`src/rtl/fetch_unit_pkg.sv`:
```
// Shared constants for the fetch stage: NOP encoding, register-field positions and default reset PC.
package fetch_unit_pkg;

    localparam logic [31:0] NOP_INST         = 32'h00000013;
    localparam logic [31:0] RESET_PC_DEFAULT = 32'h00000000;

    localparam int REG_IDX_W = 5;
    localparam int RS1_LSB   = 15;
    localparam int RS2_LSB   = 20;
    localparam int RD_LSB    = 7;

    function automatic logic [REG_IDX_W-1:0] reg_field(input logic [31:0] inst, input int lsb);
        return inst[lsb +: REG_IDX_W];
    endfunction

endpackage

```
`src/rtl/fetch_fifo.sv`:
```
// Small synchronous FIFO of {pc, inst} pairs with push, pop, flush and occupancy count.
// DEPTH must be a power of two so the pointers wrap naturally.
module fetch_fifo
    import fetch_unit_pkg::*;
#(
    parameter int          DEPTH    = 2,
    parameter logic [31:0] RESET_PC = RESET_PC_DEFAULT,
    parameter int          CNT_W    = $clog2(DEPTH) + 1
) (
    input  logic             clk,
    input  logic             rst,
    input  logic             flush_i,
    input  logic             push_i,
    input  logic [31:0]      push_pc_i,
    input  logic [31:0]      push_inst_i,
    input  logic             pop_i,
    output logic [31:0]      head_pc_o,
    output logic [31:0]      head_inst_o,
    output logic [CNT_W-1:0] count_o,
    output logic             empty_o
);

    localparam int PTR_W = (DEPTH > 1) ? $clog2(DEPTH) : 1;

    logic [PTR_W-1:0] wr_ptr_q, rd_ptr_q;
    logic [CNT_W-1:0] count_q;
    logic [31:0]      pc_mem_q   [DEPTH];
    logic [31:0]      inst_mem_q [DEPTH];
    logic             do_push, do_pop;

    // Flush dominates both push and pop in the same cycle.
    assign do_push = push_i && !flush_i;
    assign do_pop  = pop_i && !flush_i && (count_q != '0);

    always_ff @(posedge clk) begin
        if (rst) begin
            for (int i = 0; i < DEPTH; i++) begin
                pc_mem_q[i]   <= RESET_PC;
                inst_mem_q[i] <= NOP_INST;
            end
        end else if (do_push) begin
            pc_mem_q[wr_ptr_q]   <= push_pc_i;
            inst_mem_q[wr_ptr_q] <= push_inst_i;
        end
    end

    always_ff @(posedge clk) begin
        if (rst || flush_i) begin
            wr_ptr_q <= '0;
            rd_ptr_q <= '0;
            count_q  <= '0;
        end else begin
            wr_ptr_q <= wr_ptr_q + PTR_W'(do_push);
            rd_ptr_q <= rd_ptr_q + PTR_W'(do_pop);
            count_q  <= count_q + CNT_W'(do_push) - CNT_W'(do_pop);
        end
    end

    assign head_pc_o   = pc_mem_q[rd_ptr_q];
    assign head_inst_o = inst_mem_q[rd_ptr_q];
    assign count_o     = count_q;
    assign empty_o     = (count_q == '0);

endmodule

```
`src/rtl/fetch_unit.sv`:
```
// Instruction-fetch stage: credit-limited in-order word fetch, instruction buffer, stall and redirect.
// Optional misaligned-redirect fault enabled by defining FETCH_MISALIGN_CHECK_EN.
module fetch_unit
    import fetch_unit_pkg::*;
#(
    parameter logic [31:0] RESET_PC   = RESET_PC_DEFAULT,
    parameter int          FIFO_DEPTH = 2
) (
    input  logic        clk,
    input  logic        rst,
    input  logic        stall,
    input  logic        redirect_valid,
    input  logic [31:0] redirect_pc,
    output logic        imem_req_valid,
    input  logic        imem_req_ready,
    output logic [31:0] imem_req_addr,
    input  logic        imem_rsp_valid,
    input  logic [31:0] imem_rsp_data,
    output logic [31:0] instruction_o,
    output logic [31:0] pc_o,
    output logic [4:0]  rs1_o,
    output logic [4:0]  rs2_o,
    output logic [4:0]  rd_o,
    output logic        inst_valid_o
`ifdef FETCH_MISALIGN_CHECK_EN
    ,
    output logic        fetch_fault_o
`endif
);

    localparam int CNT_W = $clog2(FIFO_DEPTH) + 1;

    logic [31:0]      fetch_pc_q, fetch_pc_d;
    logic [31:0]      rsp_pc_q, rsp_pc_d;
    logic [CNT_W-1:0] out_cnt_q, out_cnt_d;
    logic [CNT_W-1:0] drop_cnt_q, drop_cnt_d;
    logic [CNT_W-1:0] buf_cnt;
    logic [31:0]      redirect_target;
    logic [31:0]      head_pc, head_inst;
    logic             fifo_empty, fault_q, credit_ok, req_fire, rsp_push;

`ifdef FETCH_MISALIGN_CHECK_EN
    logic fault_d;

    assign redirect_target = redirect_pc;
    assign fetch_fault_o   = fault_q;

    always_comb begin
        fault_d = fault_q;
        if (redirect_valid)
            fault_d = (redirect_pc[1:0] != 2'b00);
    end

    always_ff @(posedge clk) begin
        if (rst) fault_q <= 1'b0;
        else     fault_q <= fault_d;
    end
`else
    assign redirect_target = redirect_pc & 32'hFFFF_FFFC;
    assign fault_q         = 1'b0;
`endif

    // Buffered plus outstanding words may never exceed the buffer size, so a response always fits.
    assign credit_ok      = ({1'b0, buf_cnt} + {1'b0, out_cnt_q}) < (CNT_W+1)'(FIFO_DEPTH);
    assign imem_req_valid = !rst && !redirect_valid && !fault_q && credit_ok;
    assign imem_req_addr  = fetch_pc_q;
    assign req_fire       = imem_req_valid && imem_req_ready;
    assign rsp_push       = imem_rsp_valid && !redirect_valid && (drop_cnt_q == '0);

    always_comb begin
        fetch_pc_d = fetch_pc_q;
        rsp_pc_d   = rsp_pc_q;
        out_cnt_d  = out_cnt_q + CNT_W'(req_fire) - CNT_W'(imem_rsp_valid);
        drop_cnt_d = drop_cnt_q;
        if (redirect_valid) begin
            // No request can fire during a redirect, so every in-flight word becomes stale.
            fetch_pc_d = redirect_target;
            rsp_pc_d   = redirect_target;
            drop_cnt_d = out_cnt_q - CNT_W'(imem_rsp_valid);
        end else begin
            if (req_fire)
                fetch_pc_d = fetch_pc_q + 32'd4;
            if (rsp_push)
                rsp_pc_d = rsp_pc_q + 32'd4;
            if (imem_rsp_valid && (drop_cnt_q != '0))
                drop_cnt_d = drop_cnt_q - CNT_W'(1);
        end
    end

    always_ff @(posedge clk) begin
        if (rst) begin
            fetch_pc_q <= RESET_PC;
            rsp_pc_q   <= RESET_PC;
            out_cnt_q  <= '0;
            drop_cnt_q <= '0;
        end else begin
            fetch_pc_q <= fetch_pc_d;
            rsp_pc_q   <= rsp_pc_d;
            out_cnt_q  <= out_cnt_d;
            drop_cnt_q <= drop_cnt_d;
        end
    end

    fetch_fifo #(
        .DEPTH    (FIFO_DEPTH),
        .RESET_PC (RESET_PC),
        .CNT_W    (CNT_W)
    ) u_fifo (
        .clk         (clk),
        .rst         (rst),
        .flush_i     (redirect_valid),
        .push_i      (rsp_push),
        .push_pc_i   (rsp_pc_q),
        .push_inst_i (imem_rsp_data),
        .pop_i       (inst_valid_o && !stall),
        .head_pc_o   (head_pc),
        .head_inst_o (head_inst),
        .count_o     (buf_cnt),
        .empty_o     (fifo_empty)
    );

    assign inst_valid_o  = !fifo_empty && !fault_q;
    assign instruction_o = inst_valid_o ? head_inst : NOP_INST;
    assign pc_o          = fault_q ? fetch_pc_q : head_pc;
    assign rs1_o         = reg_field(instruction_o, RS1_LSB);
    assign rs2_o         = reg_field(instruction_o, RS2_LSB);
    assign rd_o          = reg_field(instruction_o, RD_LSB);

endmodule

```
`config.mk`:
```
export PLATFORM = ihp-sg13g2
export DESIGN_NAME = fetch_unit
export DESIGN_NICKNAME = d
export VERILOG_FILES = /design/src/rtl/fetch_unit_pkg.sv /design/src/rtl/fetch_fifo.sv /design/src/rtl/fetch_unit.sv
export SDC_FILE = /design/constraint.sdc
export NUM_CORES = 1
export LEC_CHECK = 0
export ABC_AREA = 1
export BUFFER_PORTS_ARGS = -buffer_cell sg13g2_buf_2
export CORE_ASPECT_RATIO = 1.4
export CORE_MARGIN = 20
export CORE_UTILIZATION = 38
export DETAILED_ROUTE_END_ITERATION = 10
export PLACE_DENSITY_LB_ADDON = 0.12
export SETUP_SLACK_MARGIN = 0.15
export SYNTH_ARGS = -nofsm -noshare
export SYNTH_HDL_FRONTEND = slang
export SYNTH_SLANG_ARGS = --single-unit
```
`constraint.sdc`:
```
create_clock -name clk -period 2.3 [get_ports clk]
set_clock_uncertainty 0.2 [all_clocks]
set_input_delay 0.345 -clock clk [delete_from_list [all_inputs] [get_ports clk]]
set_output_delay 0.345 -clock clk [all_outputs]
set_load 0.005 [all_outputs]
```
**Word-level counts from Yosys, hierarchy flattened**

Memory sizes are Yosys's and may differ from the RTL's. A register that Yosys moved wholly into a read port is not among the register bits.
Index checks and enable logic that the tools add are counted.

- Memories kept: 2
- Output and inout bits: 113
- Register bits: 72
- Word-level logic and storage cells: 68
- Bits in writable memories: 128
- Input bits: 70

- Add/subtract/negate cells: 11
- $lt $le $gt $ge: 1
- Multiplexer cells: 20
- Reductions and logical operators: 25

Memory list:

| memory | depth | width | read ports | clocked after Yosys merged registers in | write ports | line | source |
|---|---|---|---|---|---|---|---|
| u_fifo.inst_mem_q | 2 | 32 | 1 | 1 | 2 | fetch_fifo.sv:28 | `logic [31:0] inst_mem_q [DEPTH];` |
| u_fifo.pc_mem_q | 2 | 32 | 1 | 1 | 2 | fetch_fifo.sv:27 | `logic [31:0] pc_mem_q [DEPTH];` |

Operators by type and width:

| cell | number |
|---|---|
| 32-bit 2-to-1 mux | 7 |
| 32-bit by 3-bit adder with 32-bit output (second input constant) | 2 |
| 32-bit OR reduction | 2 |
| 1-bit 2-to-1 mux | 11 |
| 1-bit logical AND | 10 |
| 2-bit nonzero test | 5 |
| 2-bit by 1-bit subtractor with 2-bit output | 3 |
| 2-bit by 1-bit adder with 2-bit output | 2 |
| 1-bit logical NOT | 4 |
| 2-bit logical NOT | 2 |
| 2-bit 2-to-1 mux | 2 |
| 2-bit by 2-bit adder with 3-bit output | 1 |
| 3-bit by 2-bit less-than comparator with 1-bit output (second input constant) | 1 |
| 1-bit adder | 2 |
| 2-bit OR reduction | 1 |
| 2-bit by 1-bit subtractor with 2-bit output (second input constant) | 1 |
| 1-bit logical OR | 1 |

**Longest topological paths before layout**

Gate-level depths: netlist of run 1.

- Word-level depth: 9
- Depth in mapped cells: 22
- Mapped depth without buffers: 22

**Hierarchy**

From an unflattened synthesis of run 1, not the netlist that was laid out.

- Cells, all modules: 1155
- Area, all modules: 18721.2 sq um

Modules (own cells, without submodules):

| module | area each (sq um) | times used | sequential area each (sq um) | cells each |
|---|---|---|---|---|
| fetch_fifo | 11305.3 | 1 | 6466.5 | 593 |
| fetch_unit | 7415.9 | 1 | 3135.3 | 562 |

**Least setup slack after synthesis of run 1**

OpenSTA, ideal clock, no wires.

- Kind: register to register
- From: register fetch_pc_q[2] (netlist: imem_req_addr[2])
- To: register fetch_pc_q[30] (netlist: imem_req_addr[30])
- Required time: 1.976 ns
- Setup slack: -0.174 ns
- Stages on the path, launching flop included: 17
- Arrival: 2.149 ns
- Setup time: 0.124 ns
- Clock period less this slack: 2.474 ns
- Cells stage by stage: dfrbpq_1 > nand2_2 > nor3_2 > nand4_1 > nor3_2 > nand4_1 > nor3_2 > nand4_1 > nor3_2 > nand3_1 > nor3_2 > nand3_1 > nor3_2 > inv_1 > nand2b_1 > nand3_1 > a21oi_2

- Longest elaborated chain between the ends: 3

RTL lines:

| item | line | source |
|---|---|---|
| start, declared | fetch_unit.sv:33 | `logic [31:0] fetch_pc_q, fetch_pc_d;` |
| start signal, assigned | fetch_unit.sv:97 | `fetch_pc_q <= fetch_pc_d;` |
| 32-bit by 3-bit adder with 32-bit output | fetch_unit.sv:82 | `fetch_pc_d = fetch_pc_q + 32'd4;` |
| 32-bit 2-to-1 mux | fetch_unit.sv:81 | `if (req_fire)` |
| 32-bit 2-to-1 mux | fetch_unit.sv:75 | `if (redirect_valid) begin` |

Every way passes these cells. The select of a mux whose other input is x is not followed.
A chain may end at the register's enable or synchronous reset.

**Worst setup path after layout of run 1**

- From: register rsp_pc_q[3]
- To: register rsp_pc_q[31]

- Longest elaborated chain between the ends: 3

RTL lines:

| item | line | source |
|---|---|---|
| start, declared | fetch_unit.sv:34 | `logic [31:0] rsp_pc_q, rsp_pc_d;` |
| start signal, assigned | fetch_unit.sv:98 | `rsp_pc_q <= rsp_pc_d;` |
| 32-bit by 3-bit adder with 32-bit output | fetch_unit.sv:84 | `rsp_pc_d = rsp_pc_q + 32'd4;` |
| 32-bit 2-to-1 mux | fetch_unit.sv:83 | `if (rsp_push)` |
| 32-bit 2-to-1 mux | fetch_unit.sv:75 |  |

Every way passes these cells. The select of a mux whose other input is x is not followed.

==> reports/summary.md, run 1 <==
The multiplexer area fraction after synthesis is 0. The flow ran to the end, but the final reports show violations. The first global-routing pass estimated 62800 um of wire. By area, the combinational part of the netlist is dominated by compound AO/OA/AOI/OAI gates. For the remaining antenna violation count after routing, the log shows 0. Start-to-end type of the worst setup path: flip-flop to flip-flop. The fraction of the cycle the final worst path needs was 1.09; the number of design rule violations left after detail routing was 0.

In the synthesized netlist, the cells that appear most often are 200 x nand2_1, 192 x dfrbpq_1, 187 x inv_1. Final count of pins violating max slew: 0. For the worst slew slack as a fraction of its limit, the log shows 0.850.

The number of nets in the layout is 1844. Highest clock rate: 399 MHz. Counting flops and latches in the post-synthesis netlist gives 192. The cell with the most instances after synthesis was nand2_1.

The run gives 0.532 as the sequential share of the synthesized area. The die covers 65600 um2. The power per standard cell area works out to 350 nW/um2. For the synthesized instance count, the log shows 1207. The worst slack on hold paths is 20.6 ps.

For the post-route cell area, the log shows 23800 um2. The fraction of synthesized cell area taken by the top area cell type works out to 0.532. The core box area is 45400 um2, and the xor/xnor cell area share of the yosys netlist is 0.00739.

The longest individual stage delay on the worst path works out to 190 ps. After synthesis, the cell types taking the most area are dfrbpq_1 53%, nand2_1 8.2%, o21ai_1 7.7%, inv_1 5.8%, a21oi_1 5.3%. The iteration-0 DRC count of the detailed router is 475. The synthesized-area fraction occupied by ao, oa, aoi and oai cells is 0.183. TritonCTS built the clock tree.

The finished layout holds 1773 standard cells, fillers aside. In this run the most critical hold path is launched from redirect_pc[2]. Counting the fill cells in the layout gives 2674.

The average wire per standard cell is 22.9 um. The worst setup path is launched from a flip-flop. At the later pin of the worst-skew pair, clock insertion delay measures 370 ps. For the initial antenna violation count, the log shows 0. The final reports fail on fanout limit, setup timing. Row generation in the floorplan step produced 66 rows. In this run, CTS created clock tree buffers numbering 49. The CTS clock-pin slew for the worst setup and hold paths came out at 30 ps. Summing all multi-input logic gate instances after layout gives 6630 um2.

The run gives 183 as the I/O pin total. The most frequently used flop master after synthesis was dfrbpq_1. Counting instances, the worst hold path has a depth of 3. For this run, the detailed router's first-pass iteration total came to 5. The total congestion overflow after global routing was 0; the initial core utilization was 0.390.

Entering global routing, the biggest net connects 17 pins. No sink is reached through more buffers than the 3 on the longest clock path. For the worst flop-to-flop path, the logic depth is 22. For hold timing, the worst endpoint is rsp_pc_q[2]$_SDFFE_PP0P_.

Compared with the post-synthesis result, the final layout area differs by 34.7%. The congestion estimate from routability-driven global placement came to 0.534. Along the worst path, the maximum fanout reaches 4.

The via count of the first global-routing pass was 9664; the slew of the pin with the lowest slew margin was 377 ps. The placed instances occupy a cell area of 21300 um2. The overall routed net length was 40600 um. Setup repair after global routing could not meet its margin everywhere. The average instance in the mapped netlist occupies 14.7 um2. The final worst-path setup slack was -206 ps. The ratio of routed vias to standard cells was 5.20; the sequential cell area in the final layout was 9410 um2. The overall via count from detail_route was 9222; the post-layout minimum cycle time was 2510 ps. Setup violations remaining at the end of the flow were counted as 20. The slowest stage of the critical path belongs to the cell nor3_2. The beginning of the worst register-to-register path was rsp_pc_q[3]$_SDFFE_PP0P_. Across the VDD grid, the largest voltage drop is 6090 uV. The die is 295 um tall. Detailed placement ended at an HPWL of 31700 um. Total track usage: 0.0817. The worst register-to-register path ends at rsp_pc_q[31]$_SDFFE_PP0P_. The ratio of cells with drive above 1 in the final layout was 0.175; the total number of H-tree levels was 5. The endpoint class of the critical path was a flip-flop. Traced cell by cell, the critical path runs through nand2_2 > nor2_2 > nand2_2 > nor2_2 > nand2_2 > nor2_2 > nand2_2 > nor2_2 > nand4_1 > nor2_2 > nand2_2 > nor2_2 > nand4_1 > nor3_2 > nand3_1 > nor2_2 > nand3_1 > nor3_2 > nand3_1 > nand2_1 > nand2_1 > nand2_1. The worst min-delay path category is primary input to flip-flop. After synthesis the cells add up to 17700 um2. The final number of hold-violating endpoints was 0; the die outline width was 222 um. For the number of synthesis warnings, the log shows 1. At the worst endpoint, the arrival time is 2560 ps. For the critical path required time, the log shows 2360 ps. Placed cell count: 1648. The root buffer cell chosen for the clock tree is buf_8. The worst register-to-register path has a setup slack of -210 ps. The tools report the antenna diode count as 0. The number of port buffers is 176. For the count of different cell masters after synthesis, the log shows 26. The run gives 0 as the number of max-cap violations.

The cell that appears most often on the critical path is nor2_2. Leading area contributor after synthesis: dfrbpq_1. The flow inserted 0 tap cells. For the leakage power of the design, the log shows 1460 nW.

The number of max-fanout violations in the final report was 1. The tree built by TritonCTS fans out to 192 sinks. The post-synthesis share of cell area spent on and, or, nand and nor gates came out at 0.181.
layout by cell type, fill, tap and decap left out, types with 2 or more instances in the layout:
cell and count:
nand2_2 19, dfrbpq_1 187, buf_16 16, xor2_1 2, a21oi_1 103, nor2_2 12
dfrbpq_2 5, inv_2 7, tiehi 192, buf_2 201, nor2_1 83, nand2b_1 10
nand2_1 189, nor3_2 9, a21oi_2 2, inv_1 180, dlygate4sd3_1 40, o21ai_1 151
xnor2_1 7, tielo 4, a221oi_1 35, nand3_1 48, and2_1 4, nand4_1 8
buf_1 170, nor3_1 4, a22oi_1 37, nand3b_1 6, buf_8 37, nor2b_1 3
area by class of cell:
cell class | count | share of cell area
clock buffers | 50 | 0.0634
multi-input cells | 733 | 0.278
repair buffers | 415 | 0.160
tie cells | 196 | 0.0597
flip-flops and latches | 192 | 0.395
inverters | 187 | 0.0433
worst max-delay path by stage:
stage / from / endpoint / slack [ps] / cells after the start
floorplan: imem_req_addr[2]$_SDFFE_PP0P_ / imem_req_addr[30]$_SDFFE_PP0P_ / -140 / 16
global route: rsp_pc_q[2]$_SDFFE_PP0P_ / rsp_pc_q[31]$_SDFFE_PP0P_ / -440 / 22
detailed placement: rsp_pc_q[3]$_SDFFE_PP0P_ / rsp_pc_q[31]$_SDFFE_PP0P_ / -150 / 22
CTS: rsp_pc_q[3]$_SDFFE_PP0P_ / rsp_pc_q[31]$_SDFFE_PP0P_ / -150 / 22
global placement: rsp_pc_q[3]$_SDFFE_PP0P_ / rsp_pc_q[31]$_SDFFE_PP0P_ / -130 / 22
finish: rsp_pc_q[3]$_SDFFE_PP0P_ / rsp_pc_q[31]$_SDFFE_PP0P_ / -210 / 22
layer usage:
layer	routed length, um	up-vias	GRT usage
Metal4	1030	0	0.00228
Metal2	20700	4048	0.192
Metal5	0	-	0
Metal3	18900	150	0.137
Metal1	-	5024	-
power breakdown:
part	internal [mW]	total [mW]	switching (mW)
combinational	0.204	0.507	0.303
clock	2.07	3.11	1.04
sequential	4.66	4.72	0.0593
total	6.93	8.33	1.40
metrics by stage:
| step | worst slack (ps) | utilization | TNS (ps) | power, mW |
|---|---|---|---|---|
| floorplan | -139 | - | -740 | 5.00 |
| global placement | -129 | 0.469 | -806 | 5.21 |
| detailed placement | -148 | 0.469 | -1140 | 5.22 |
| CTS | -153 | 0.522 | -1120 | 8.39 |
| global route | -439 | 0.525 | -6380 | 8.60 |
| finish | -206 | 0.525 | -2260 | 8.33 |
repair_timing:
item                                    CTS  global route
setup buffers                            24            11
endpoints found under the hold margin    75             0
pin swaps                                 8            16
hold buffers                             40             0
endpoints found under the setup margin   16            48
resized for setup                        16            22
worst max-delay path: cells and delay by family (launching register included):
family	cells	cell delay (ps)
flip-flops	1	180
AND/OR/NAND/NOR	22	1980
cell families after synthesis:
group	count (synthesis)
simple gates	396
compound gates	328
buf+inv	280
other cells	2
flops	192
xor+xnor	9
sequential cells by signal, summed over array words and instances (netlist names):
register / flops
drop_cnt_q: 2
imem_req_addr: 30
out_cnt_q: 2
rsp_pc_q: 30
u_fifo.count_o: 2
u_fifo.inst_mem_q: 64
u_fifo.pc_mem_q: 60
u_fifo.rd_ptr_q: 1
u_fifo.wr_ptr_q: 1
Note: power is estimated with default switching activity, not from simulation.
==> run 2, diff against run 1 <==
--- a/config.mk
+++ b/config.mk
@@ -5,7 +5,6 @@
 export SDC_FILE = /design/constraint.sdc
 export NUM_CORES = 1
 export LEC_CHECK = 0
-export ABC_AREA = 1
 export BUFFER_PORTS_ARGS = -buffer_cell sg13g2_buf_2
 export CORE_ASPECT_RATIO = 1.4
 export CORE_MARGIN = 20
==> run 2 against run 1 <==
Against the previous run:
- the flow finishes with violations (fanout limit)
- design area is 2.9% lower
- worst hold slack better by 3.0 ps
- die area is 1.7% higher
- flip-flop and latch count stayed put
- clock power hardly changed
- highest routed layer unchanged
==> reports/summary.md, run 2 <==
The run gives 0 (-100%) as the number of setup violations in the final report. The critical path goes through buf_2 > buf_1 > mux2_1 > buf_2. Number of well-tap cells placed: 0 (unchanged). The run gives 31800 um (+0.26%) as the detailed placement HPWL.

The type of element launching the critical path was a flip-flop. Overall via count from detail_route: 8597 (-6.8%). The sequential share of power is 0.570 (+0.004). In the post-synthesis netlist, the cell with the most instances is dfrbpq_1. TritonCTS built the clock tree. The maximum fanout count along the critical path is 8 (+4), and the longest individual stage delay on the worst path is 320 ps (+130 ps). The leakage power of the design was 1570 nW (+7.2%); the power per standard cell area was 361 nW/um2 (+3.3%).

Worst min-delay path category: primary input to flip-flop. The antenna diode count came out at 0 (unchanged). Setup repair after global routing left no endpoint under its margin. Number of nets in the layout: 1652 (-10%). The most frequently used flop master after synthesis was dfrbpq_1. The number of port buffers works out to 176 (unchanged).

The most repeated library cell on the critical path is buf_2. The critical path required time is 1750 ps (-610 ps), and the area overhead of the layout relative to synthesis is 28.2%. The critical path buffer and inverter count was 3 (+3); the final number of hold-violating endpoints was 0 (unchanged).

Broken down by cell family, the worst path's largest delay share belongs to buffers and inverters. The initial core utilization came out at 0.388 (-0.00195). For the TritonCTS sink count, the log shows 192 (unchanged). The total congestion overflow after global routing came out at 0 (unchanged). The number of max-cap violations was 0 (unchanged). The highest clock rate was 511 MHz (+28%); the global placement routability congestion was 0.571 (+6.9%). The tools report the endpoint class of the critical path as an output pin.

The die outline width is 224 um (+0.85%). The I/O pin total was 183 (unchanged); the share of total power in combinational logic was 0.061 (about the same). The flow ran to the end, but the final reports show violations. The run gives 49 (unchanged) as the total clock buffers created by CTS. Number of flip-flops under the largest register name: 64 (unchanged).

The clock insertion delay at the later pin of the skew report was 370 ps (about the same); the cell row count was 67 (+1.5%). For the total standard cell area after synthesis, the log shows 18100 um2 (+2.1%). The total number of H-tree levels was 5 (unchanged); the total chip power was 8.36 mW (+0.36%). The total setup buffers inserted after CTS came out at 0 (-100%). The maximum number of pins on one net before global-route repair was 17 (unchanged); the average wire per standard cell was 25.6 um (+12%). The final reports fail on fanout limit.

The via count of the first global-routing pass was 9053 (-6.3%); the fraction of the cycle the final worst path needs was 0.851 (-0.238). Internal power summed over all cells: 6.96 mW (+0.48%). The largest registers in the layout are u_fifo.inst_mem_q x64, u_fifo.pc_mem_q x60. The tools report the global-route wire length before repair as 61900 um (-1.5%).

The biggest area contributor in the post-synthesis netlist is dfrbpq_1. The iteration-0 DRC count of the detailed router came out at 362 (-24%). In the layout the commonest cells are 192 x dfrbpq_1, 192 x tiehi, 184 x buf_2. For the count of filler cells inserted in the layout, the log shows 2809 (+5.0%).

The logs give 510 ps (+720 ps) for the register-to-register path setup slack and 1.40 mW (-0.27%) for the net switching power. Final count of pins violating max slew: 0 (unchanged). The die height came out at 298 um (+0.89%). The initial antenna violation count is 0 (unchanged). The ratio of cells with drive above 1 in the final layout is 0.158 (-0.0172).

The buffer depth of the longest clock path was 3 (unchanged); the arrival time at the worst endpoint was 1410 ps (-1150 ps). The aggregate negative setup slack came out at 0 ps (+2260 ps). The run gives 0 (unchanged) as the remaining antenna violation count after routing. The largest voltage drop on the vdd net was 11600 uV (+91%); the mean area per synthesized cell was 16.2 um2 (+10%). For this design, the slowest cell found on the critical path is dfrbpq_1.

In this run the clock root is driven by a buf_8. The slew of the pin with the lowest slew margin is 480 ps (+103 ps). The fraction of synthesized cell area taken by the top area cell type works out to 0.521 (-0.0108).

The full die area is 66800 um2 (+1.7%). For the total track usage, the log shows 0.0802 (-0.00152). The worst slew slack as a fraction of its limit was 0.809 (-0.0409); the post-layout minimum cycle time was 1960 ps (-548 ps). The logs give 1117 (-7.5%) for the synthesized instance count and 40400 um (-0.37%) for the overall routed net length. For the number of max-fanout violations in the final report, the log shows 1 (unchanged). The ratio of routed vias to standard cells works out to 5.44 (+4.6%). The tools report the share of total power in the clock network as 0.369 (-0.004). For the number of synthesis warnings, the log shows 1 (unchanged).

Yosys attributes the largest share of cell area to dfrbpq_1 52%, nand2_1 7.1%, o21ai_1 4.9%, a21oi_1 4.5%, a22oi_1 4.1%. The tools report the sequential share of the synthesized area as 0.521 (-0.0108). The core box area came out at 46600 um2 (+2.6%). The logs give 37 (+42%) for the count of different cell masters after synthesis and 0 (unchanged) for the number of design rule violations left after detail routing. The CTS clock-pin slew for the worst setup and hold paths came out at 30 ps (about the same).

Start-to-end type of the worst setup path: flip-flop to output pin. The count of TritonRoute iterations in the first routing pass is 4 (-1), and the number of register bits inferred by synthesis is 192 (unchanged). Counting flops per register, the top entry is u_fifo.inst_mem_q. The switching fraction of total power was 0.167 (-0.00104). Sorting the synthesized cells by how often they occur yields 192 x dfrbpq_1, 176 x nand2_1, 97 x o21ai_1.
[run 2: changes by cell type after synthesis, moves of 24 or more]
cell,before,now
buf_2,0,37
buf_1,92,67
nand3_1,48,22
inv_1,187,81
a22oi_1,37,69
mux2_1,0,39
nand2_1,200,176
nand2b_1,10,37
a221oi_1,35,4
nor2_1,89,34
o21ai_1,151,97
[run 2: worst paths after layout]
check	to	startpoint	cells after the start
worst max register to register	rsp_pc_q[18]$_SDFFE_PP0P_	rsp_pc_q[2]$_SDFFE_PP0P_	6
worst min-delay path	rsp_pc_q[2]$_SDFFE_PP0P_	redirect_valid	3
worst min register to register	u_fifo.pc_mem_q[0][3]$_SDFFCE_PN0P_	u_fifo.pc_mem_q[0][3]$_SDFFCE_PN0P_	2
worst max-delay path	pc_o[11]	u_fifo.rd_ptr_q$_SDFF_PP0_	4
[run 2: cell families after synthesis]
| group | after synthesis | synth area share |
|---|---|---|
| flip-flops | 192 | 0.521 |
| multiplexers | 39 | 0.0392 |
| buffers and inverters | 197 | 0.0815 |
| AND/OR/NAND/NOR | 381 | 0.182 |
| XOR/XNOR | 41 | 0.0330 |
| other | 2 | 0.000804 |
| AO/OA/AOI/OAI | 265 | 0.142 |
[run 2: timing repair]
| item | in CTS | in global routing |
|---|---|---|
| endpoints found under the hold margin | 79 | 1 |
| gates resized for setup | 0 | 2 |
| setup endpoints to repair | 0 | 28 |
| hold buffers | 42 | 1 |
[run 2: metrics by stage]
step | cell area (um2) | hold slack (ps) | worst slack [ps] | util | cells
after global routing | 23100 | 8.34 | 163 | 0.497 | 1580
after CTS | 23100 | 5.46 | 179 | 0.496 | 1579
after detailed placement | 20900 | 90.4 | 309 | 0.449 | 1488
final | 23100 | 23.7 | 342 | 0.497 | 1580
after floorplan | 19500 | 74.5 | 808 | - | 1311
after global placement | 20900 | 87.0 | 347 | 0.449 | 1488
[run 2: worst min-delay path, delay by kind of cell]
| family | cells | cell delay (ps) |
|---|---|---|
| compound gates | 1 | 60 |
| buf+inv | 2 | 160 |
[run 2: metal layers]
layer | GRT usage | wire (um)
Metal3 | 0.122 | 17400
Metal4 | 0 | 654
Metal5 | 0 | 0
Metal2 | 0.208 | 22300
[run 2: layout make-up]
| type | count | area [um2] | share of cell area |
|---|---|---|---|
| inverter | 83 | 459 | 0.0198 |
| sequential | 192 | 9410 | 0.407 |
| timing repair buffer | 334 | 3180 | 0.137 |
| tie | 196 | 1420 | 0.0615 |
| multi-input combinational | 726 | 7170 | 0.310 |
| clock buffer | 49 | 1500 | 0.0650 |
[run 2: power groups by stage]
stage | Clock, mW | Sequential [mW] | Combinational, mW
after detailed placement | 0 | 4.80 | 0.467
after global placement | 0 | 4.80 | 0.463
after global routing | 3.29 | 4.77 | 0.575
final | 3.09 | 4.76 | 0.512
after floorplan | 0 | 4.76 | 0.302
after CTS | 3.15 | 4.76 | 0.513
==> run 3, diff against run 2 <==
--- a/config.mk
+++ b/config.mk
@@ -8,10 +8,12 @@
 export BUFFER_PORTS_ARGS = -buffer_cell sg13g2_buf_2
 export CORE_ASPECT_RATIO = 1.4
 export CORE_MARGIN = 20
-export CORE_UTILIZATION = 38
+export CORE_UTILIZATION = 30
 export DETAILED_ROUTE_END_ITERATION = 10
+export HOLD_SLACK_MARGIN = 0.02
 export PLACE_DENSITY_LB_ADDON = 0.12
 export SETUP_SLACK_MARGIN = 0.15
+export SKIP_LAST_GASP = 1
 export SYNTH_ARGS = -nofsm -noshare
 export SYNTH_HDL_FRONTEND = slang
 export SYNTH_SLANG_ARGS = --single-unit
==> run 3 against run 2 <==
Against the previous run:
- the run still ends with fanout limit unresolved
- sequential share of layout area is 1.1 points lower
- non-clock buffer count is 1 lower
- worst hold slack better by 45 ps
- critical path depth is 1 higher
- final cell count hardly changed
==> reports/summary.md, run 3 (synthesis gave the netlist of run 2 again) <==
Total number of H-tree levels: 5 (unchanged). The cell at the root of the clock tree is buf_16. The maximum fanout count along the critical path came out at 8 (unchanged). The flow ran to the end, but the final reports show violations. For the post-layout utilization of the core, the log shows 0.400 (-0.0970). The number of port buffers was 176 (unchanged). The worst-case setup slack after placement was 391 ps (+82.1 ps); the average wire per standard cell was 27.7 um (+8.4%). The logs give 0 (unchanged) for the post-cts resize count and 1 (unchanged) for the number of max-fanout violations in the final report.

The largest voltage drop on the vdd net was 15100 uV (+30%); the sequential share of power was 0.497 (-0.073). The library cells used most frequently in the layout, excluding fill and tap cells, are 192 x dfrbpq_1, 192 x tiehi, 183 x buf_2. For the overall routed net length, the log shows 43800 um (+8.3%). The worst slew slack as a fraction of its limit was 0.831 (+0.0219); the buffer depth of the longest clock path was 3 (unchanged). Endpoint of the worst hold path: imem_req_addr[18]$_SDFFE_PP0P_. The signal on the critical path passes through nor2_1 > buf_1 > buf_1 > a21oi_1 > buf_2. The largest registers in the layout are u_fifo.inst_mem_q x64, u_fifo.pc_mem_q x60.

Setup repair after global routing left no endpoint under its margin. The longest individual stage delay on the worst path is 260 ps (-60 ps). For the clock insertion delay at the later pin of the skew report, the log shows 290 ps (-80 ps). The run gives 536 MHz (+4.9%) as the highest clock rate. The slowest stage of the critical path belongs to the cell buf_1. The logs give 34 (-19%) for the number of buffers inserted for hold repair after clock tree synthesis and 470 ps (-40 ps) for the register-to-register path setup slack. Counting stages on the worst path, the most repeated cell is buf_1. Final number of hold-violating endpoints: 0 (unchanged). The worst register-to-register path ends at imem_req_addr[22]$_SDFFE_PP0P_. The full die area came out at 81700 um2 (+22%).

The tools report the initial core utilization as 0.304 (-0.0840). The logs give 17 (unchanged) for the maximum number of pins on one net before global-route repair and 7.99 mW (+15%) for the internal power summed over all cells. The final worst-path setup slack was 434 ps (+92.0 ps); the worst hold path depth was 3 (unchanged). The number of flip-flops under the largest register name was 64 (unchanged). The number of well-tap cells placed is 0 (unchanged), and the global placement routability congestion is 0.530 (-7.2%).

The die outline width works out to 247 um (+10%). The overall via count from detail_route was 8663 (+0.77%); the slew of the pin with the lowest slew margin was 425 ps (-54.9 ps). The ratio of routed vias to standard cells is 5.49 (+0.83%), and the total clock buffers created by CTS is 49 (unchanged). The critical path required time is 1750 ps (about the same). The share of total power in combinational logic was 0.053 (-0.008); the number of max-cap violations was 0 (unchanged). Via count of the first global-routing pass: 9018 (-0.39%). The startpoint identified for the worst hold timing path is redirect_pc[18]. In this run the critical register-to-register path is launched from imem_req_addr[11]$_SDFFE_PP0P_. The tightest min-delay check is of the primary input to flip-flop type. The I/O pin total is 183 (unchanged).

The count of filler cells inserted in the layout was 3794 (+35%); the arrival time at the worst endpoint was 1320 ps (-90 ps). The tools report the detailed placement HPWL as 34400 um (+8.3%). The share of total power in the clock network came out at 0.450 (+0.081). The leakage power of the design is 2350 nW (+50%). The depth of the most critical reg-to-reg path was 7 (+1); the initial antenna violation count was 0 (unchanged). The worst setup path is of the flip-flop to output pin kind.

The final reports fail on fanout limit. The cell row count is 76 (+13%). The run gives 0 (unchanged) as the remaining antenna violation count after routing. The area growth from synthesis to layout is 31.7%. For the worst slack on hold paths, the log shows 68.6 ps (+44.9 ps). The ratio of cells with drive above 1 in the final layout was 0.157 (-0.000534).

TritonCTS built the clock tree. The post-layout minimum cycle time was 1870 ps (-92.0 ps); the switching fraction of total power was 0.168 (+0.000618). The net switching power was 1.61 mW (+15%); the total congestion overflow after global routing was 0 (unchanged).

TritonCTS sink count: 192 (unchanged). The final count of pins violating max slew was 0 (unchanged). The tools report the antenna diode count as 0 (unchanged).

The logs give 0 (unchanged) for the number of design rule violations left after detail routing and 0 ps (unchanged) for the aggregate negative setup slack. The core box area was 59400 um2 (+28%). The worst setup path is captured at an output pin. The run gives 9.60 mW (+15%) as the total chip power. More flip-flops sit in one register than any other, and that register is u_fifo.inst_mem_q. The count of TritonRoute iterations in the first routing pass is 4 (unchanged), and the total track usage is 0.0704 (-0.00980). The cell area after placement was 21000 um2 (+0.31%); the iteration-0 DRC count of the detailed router was 311 (-14%). The global-route wire length before repair is 65200 um (+5.3%). The logs give 1579 (-0.063%) for the number of standard cells in the final layout excluding fillers and 1651 (-0.061%) for the number of nets in the layout. The logs give 0 (unchanged) for the total setup buffers inserted after CTS and 23800 um2 (+2.7%) for the post-route cell area. The power per standard cell area works out to 404 nW/um2 (+12%). The run gives 0 (unchanged) as the number of setup violations in the final report.

CTS clock-pin slew for the worst setup and hold paths: 20 ps (about the same). The placed cell count was 1496 (+0.54%). Type of element launching the critical path: a flip-flop.

The die height was 330 um (+11%); the fraction of the cycle the final worst path needs was 0.811 (-0.0400).
==> run 3: final cells by class <==
| type | instances | area [um2] | area share |
|---|---|---|---|
| Sequential cell | 192 | 9410 | 0.396 |
| Tie cell | 196 | 1420 | 0.0598 |
| Timing Repair Buffer | 333 | 3100 | 0.130 |
| Inverter | 83 | 459 | 0.0193 |
| Clock buffer | 49 | 2220 | 0.0935 |
| Multi-Input combinational cell | 726 | 7160 | 0.301 |
==> run 3: layer usage <==
metal   global-route usage  vias to the layer above  share of wire  wire (um)
Metal1                   -                     4668              -          -
Metal5                   0                        -              0          0
Metal2               0.183                     3914           0.56      24300
Metal3               0.107                       81           0.43      18800
Metal4                   0                        0          0.014        592
==> run 3: power groups by stage <==
stage / Sequential, mW / Combinational, mW / Clock [mW]
after global placement: 4.81 / 0.477 / 0
final: 4.77 / 0.509 / 4.31
after floorplan: 4.76 / 0.302 / 0
after global routing: 4.79 / 0.575 / 4.52
after detailed placement: 4.81 / 0.479 / 0
after CTS: 4.78 / 0.517 / 4.39
==> run 3: worst max-delay path, delay by kind of cell, from the launching register on <==
kind	cells	cell delay, ps
buffers and inverters	3	600
AND/OR/NAND/NOR	1	90
flip-flops	1	220
AO/OA/AOI/OAI	1	100
==> run 3: worst max-delay path by stage <==
stage / from / end / slack [ps] / depth (start not counted)
floorplan: redirect_valid / imem_req_addr[10]$_SDFFE_PP0P_ / 810 / 8
global placement: imem_rsp_valid / rsp_pc_q[15]$_SDFFE_PP0P_ / 410 / 7
detailed placement: imem_rsp_valid / rsp_pc_q[18]$_SDFFE_PP0P_ / 390 / 7
CTS: u_fifo.count_o[1]$_SDFF_PP0_ / rd_o[3] / 340 / 5
global route: u_fifo.count_o[1]$_SDFF_PP0_ / rd_o[0] / 230 / 5
finish: u_fifo.count_o[1]$_SDFF_PP0_ / instruction_o[9] / 430 / 5
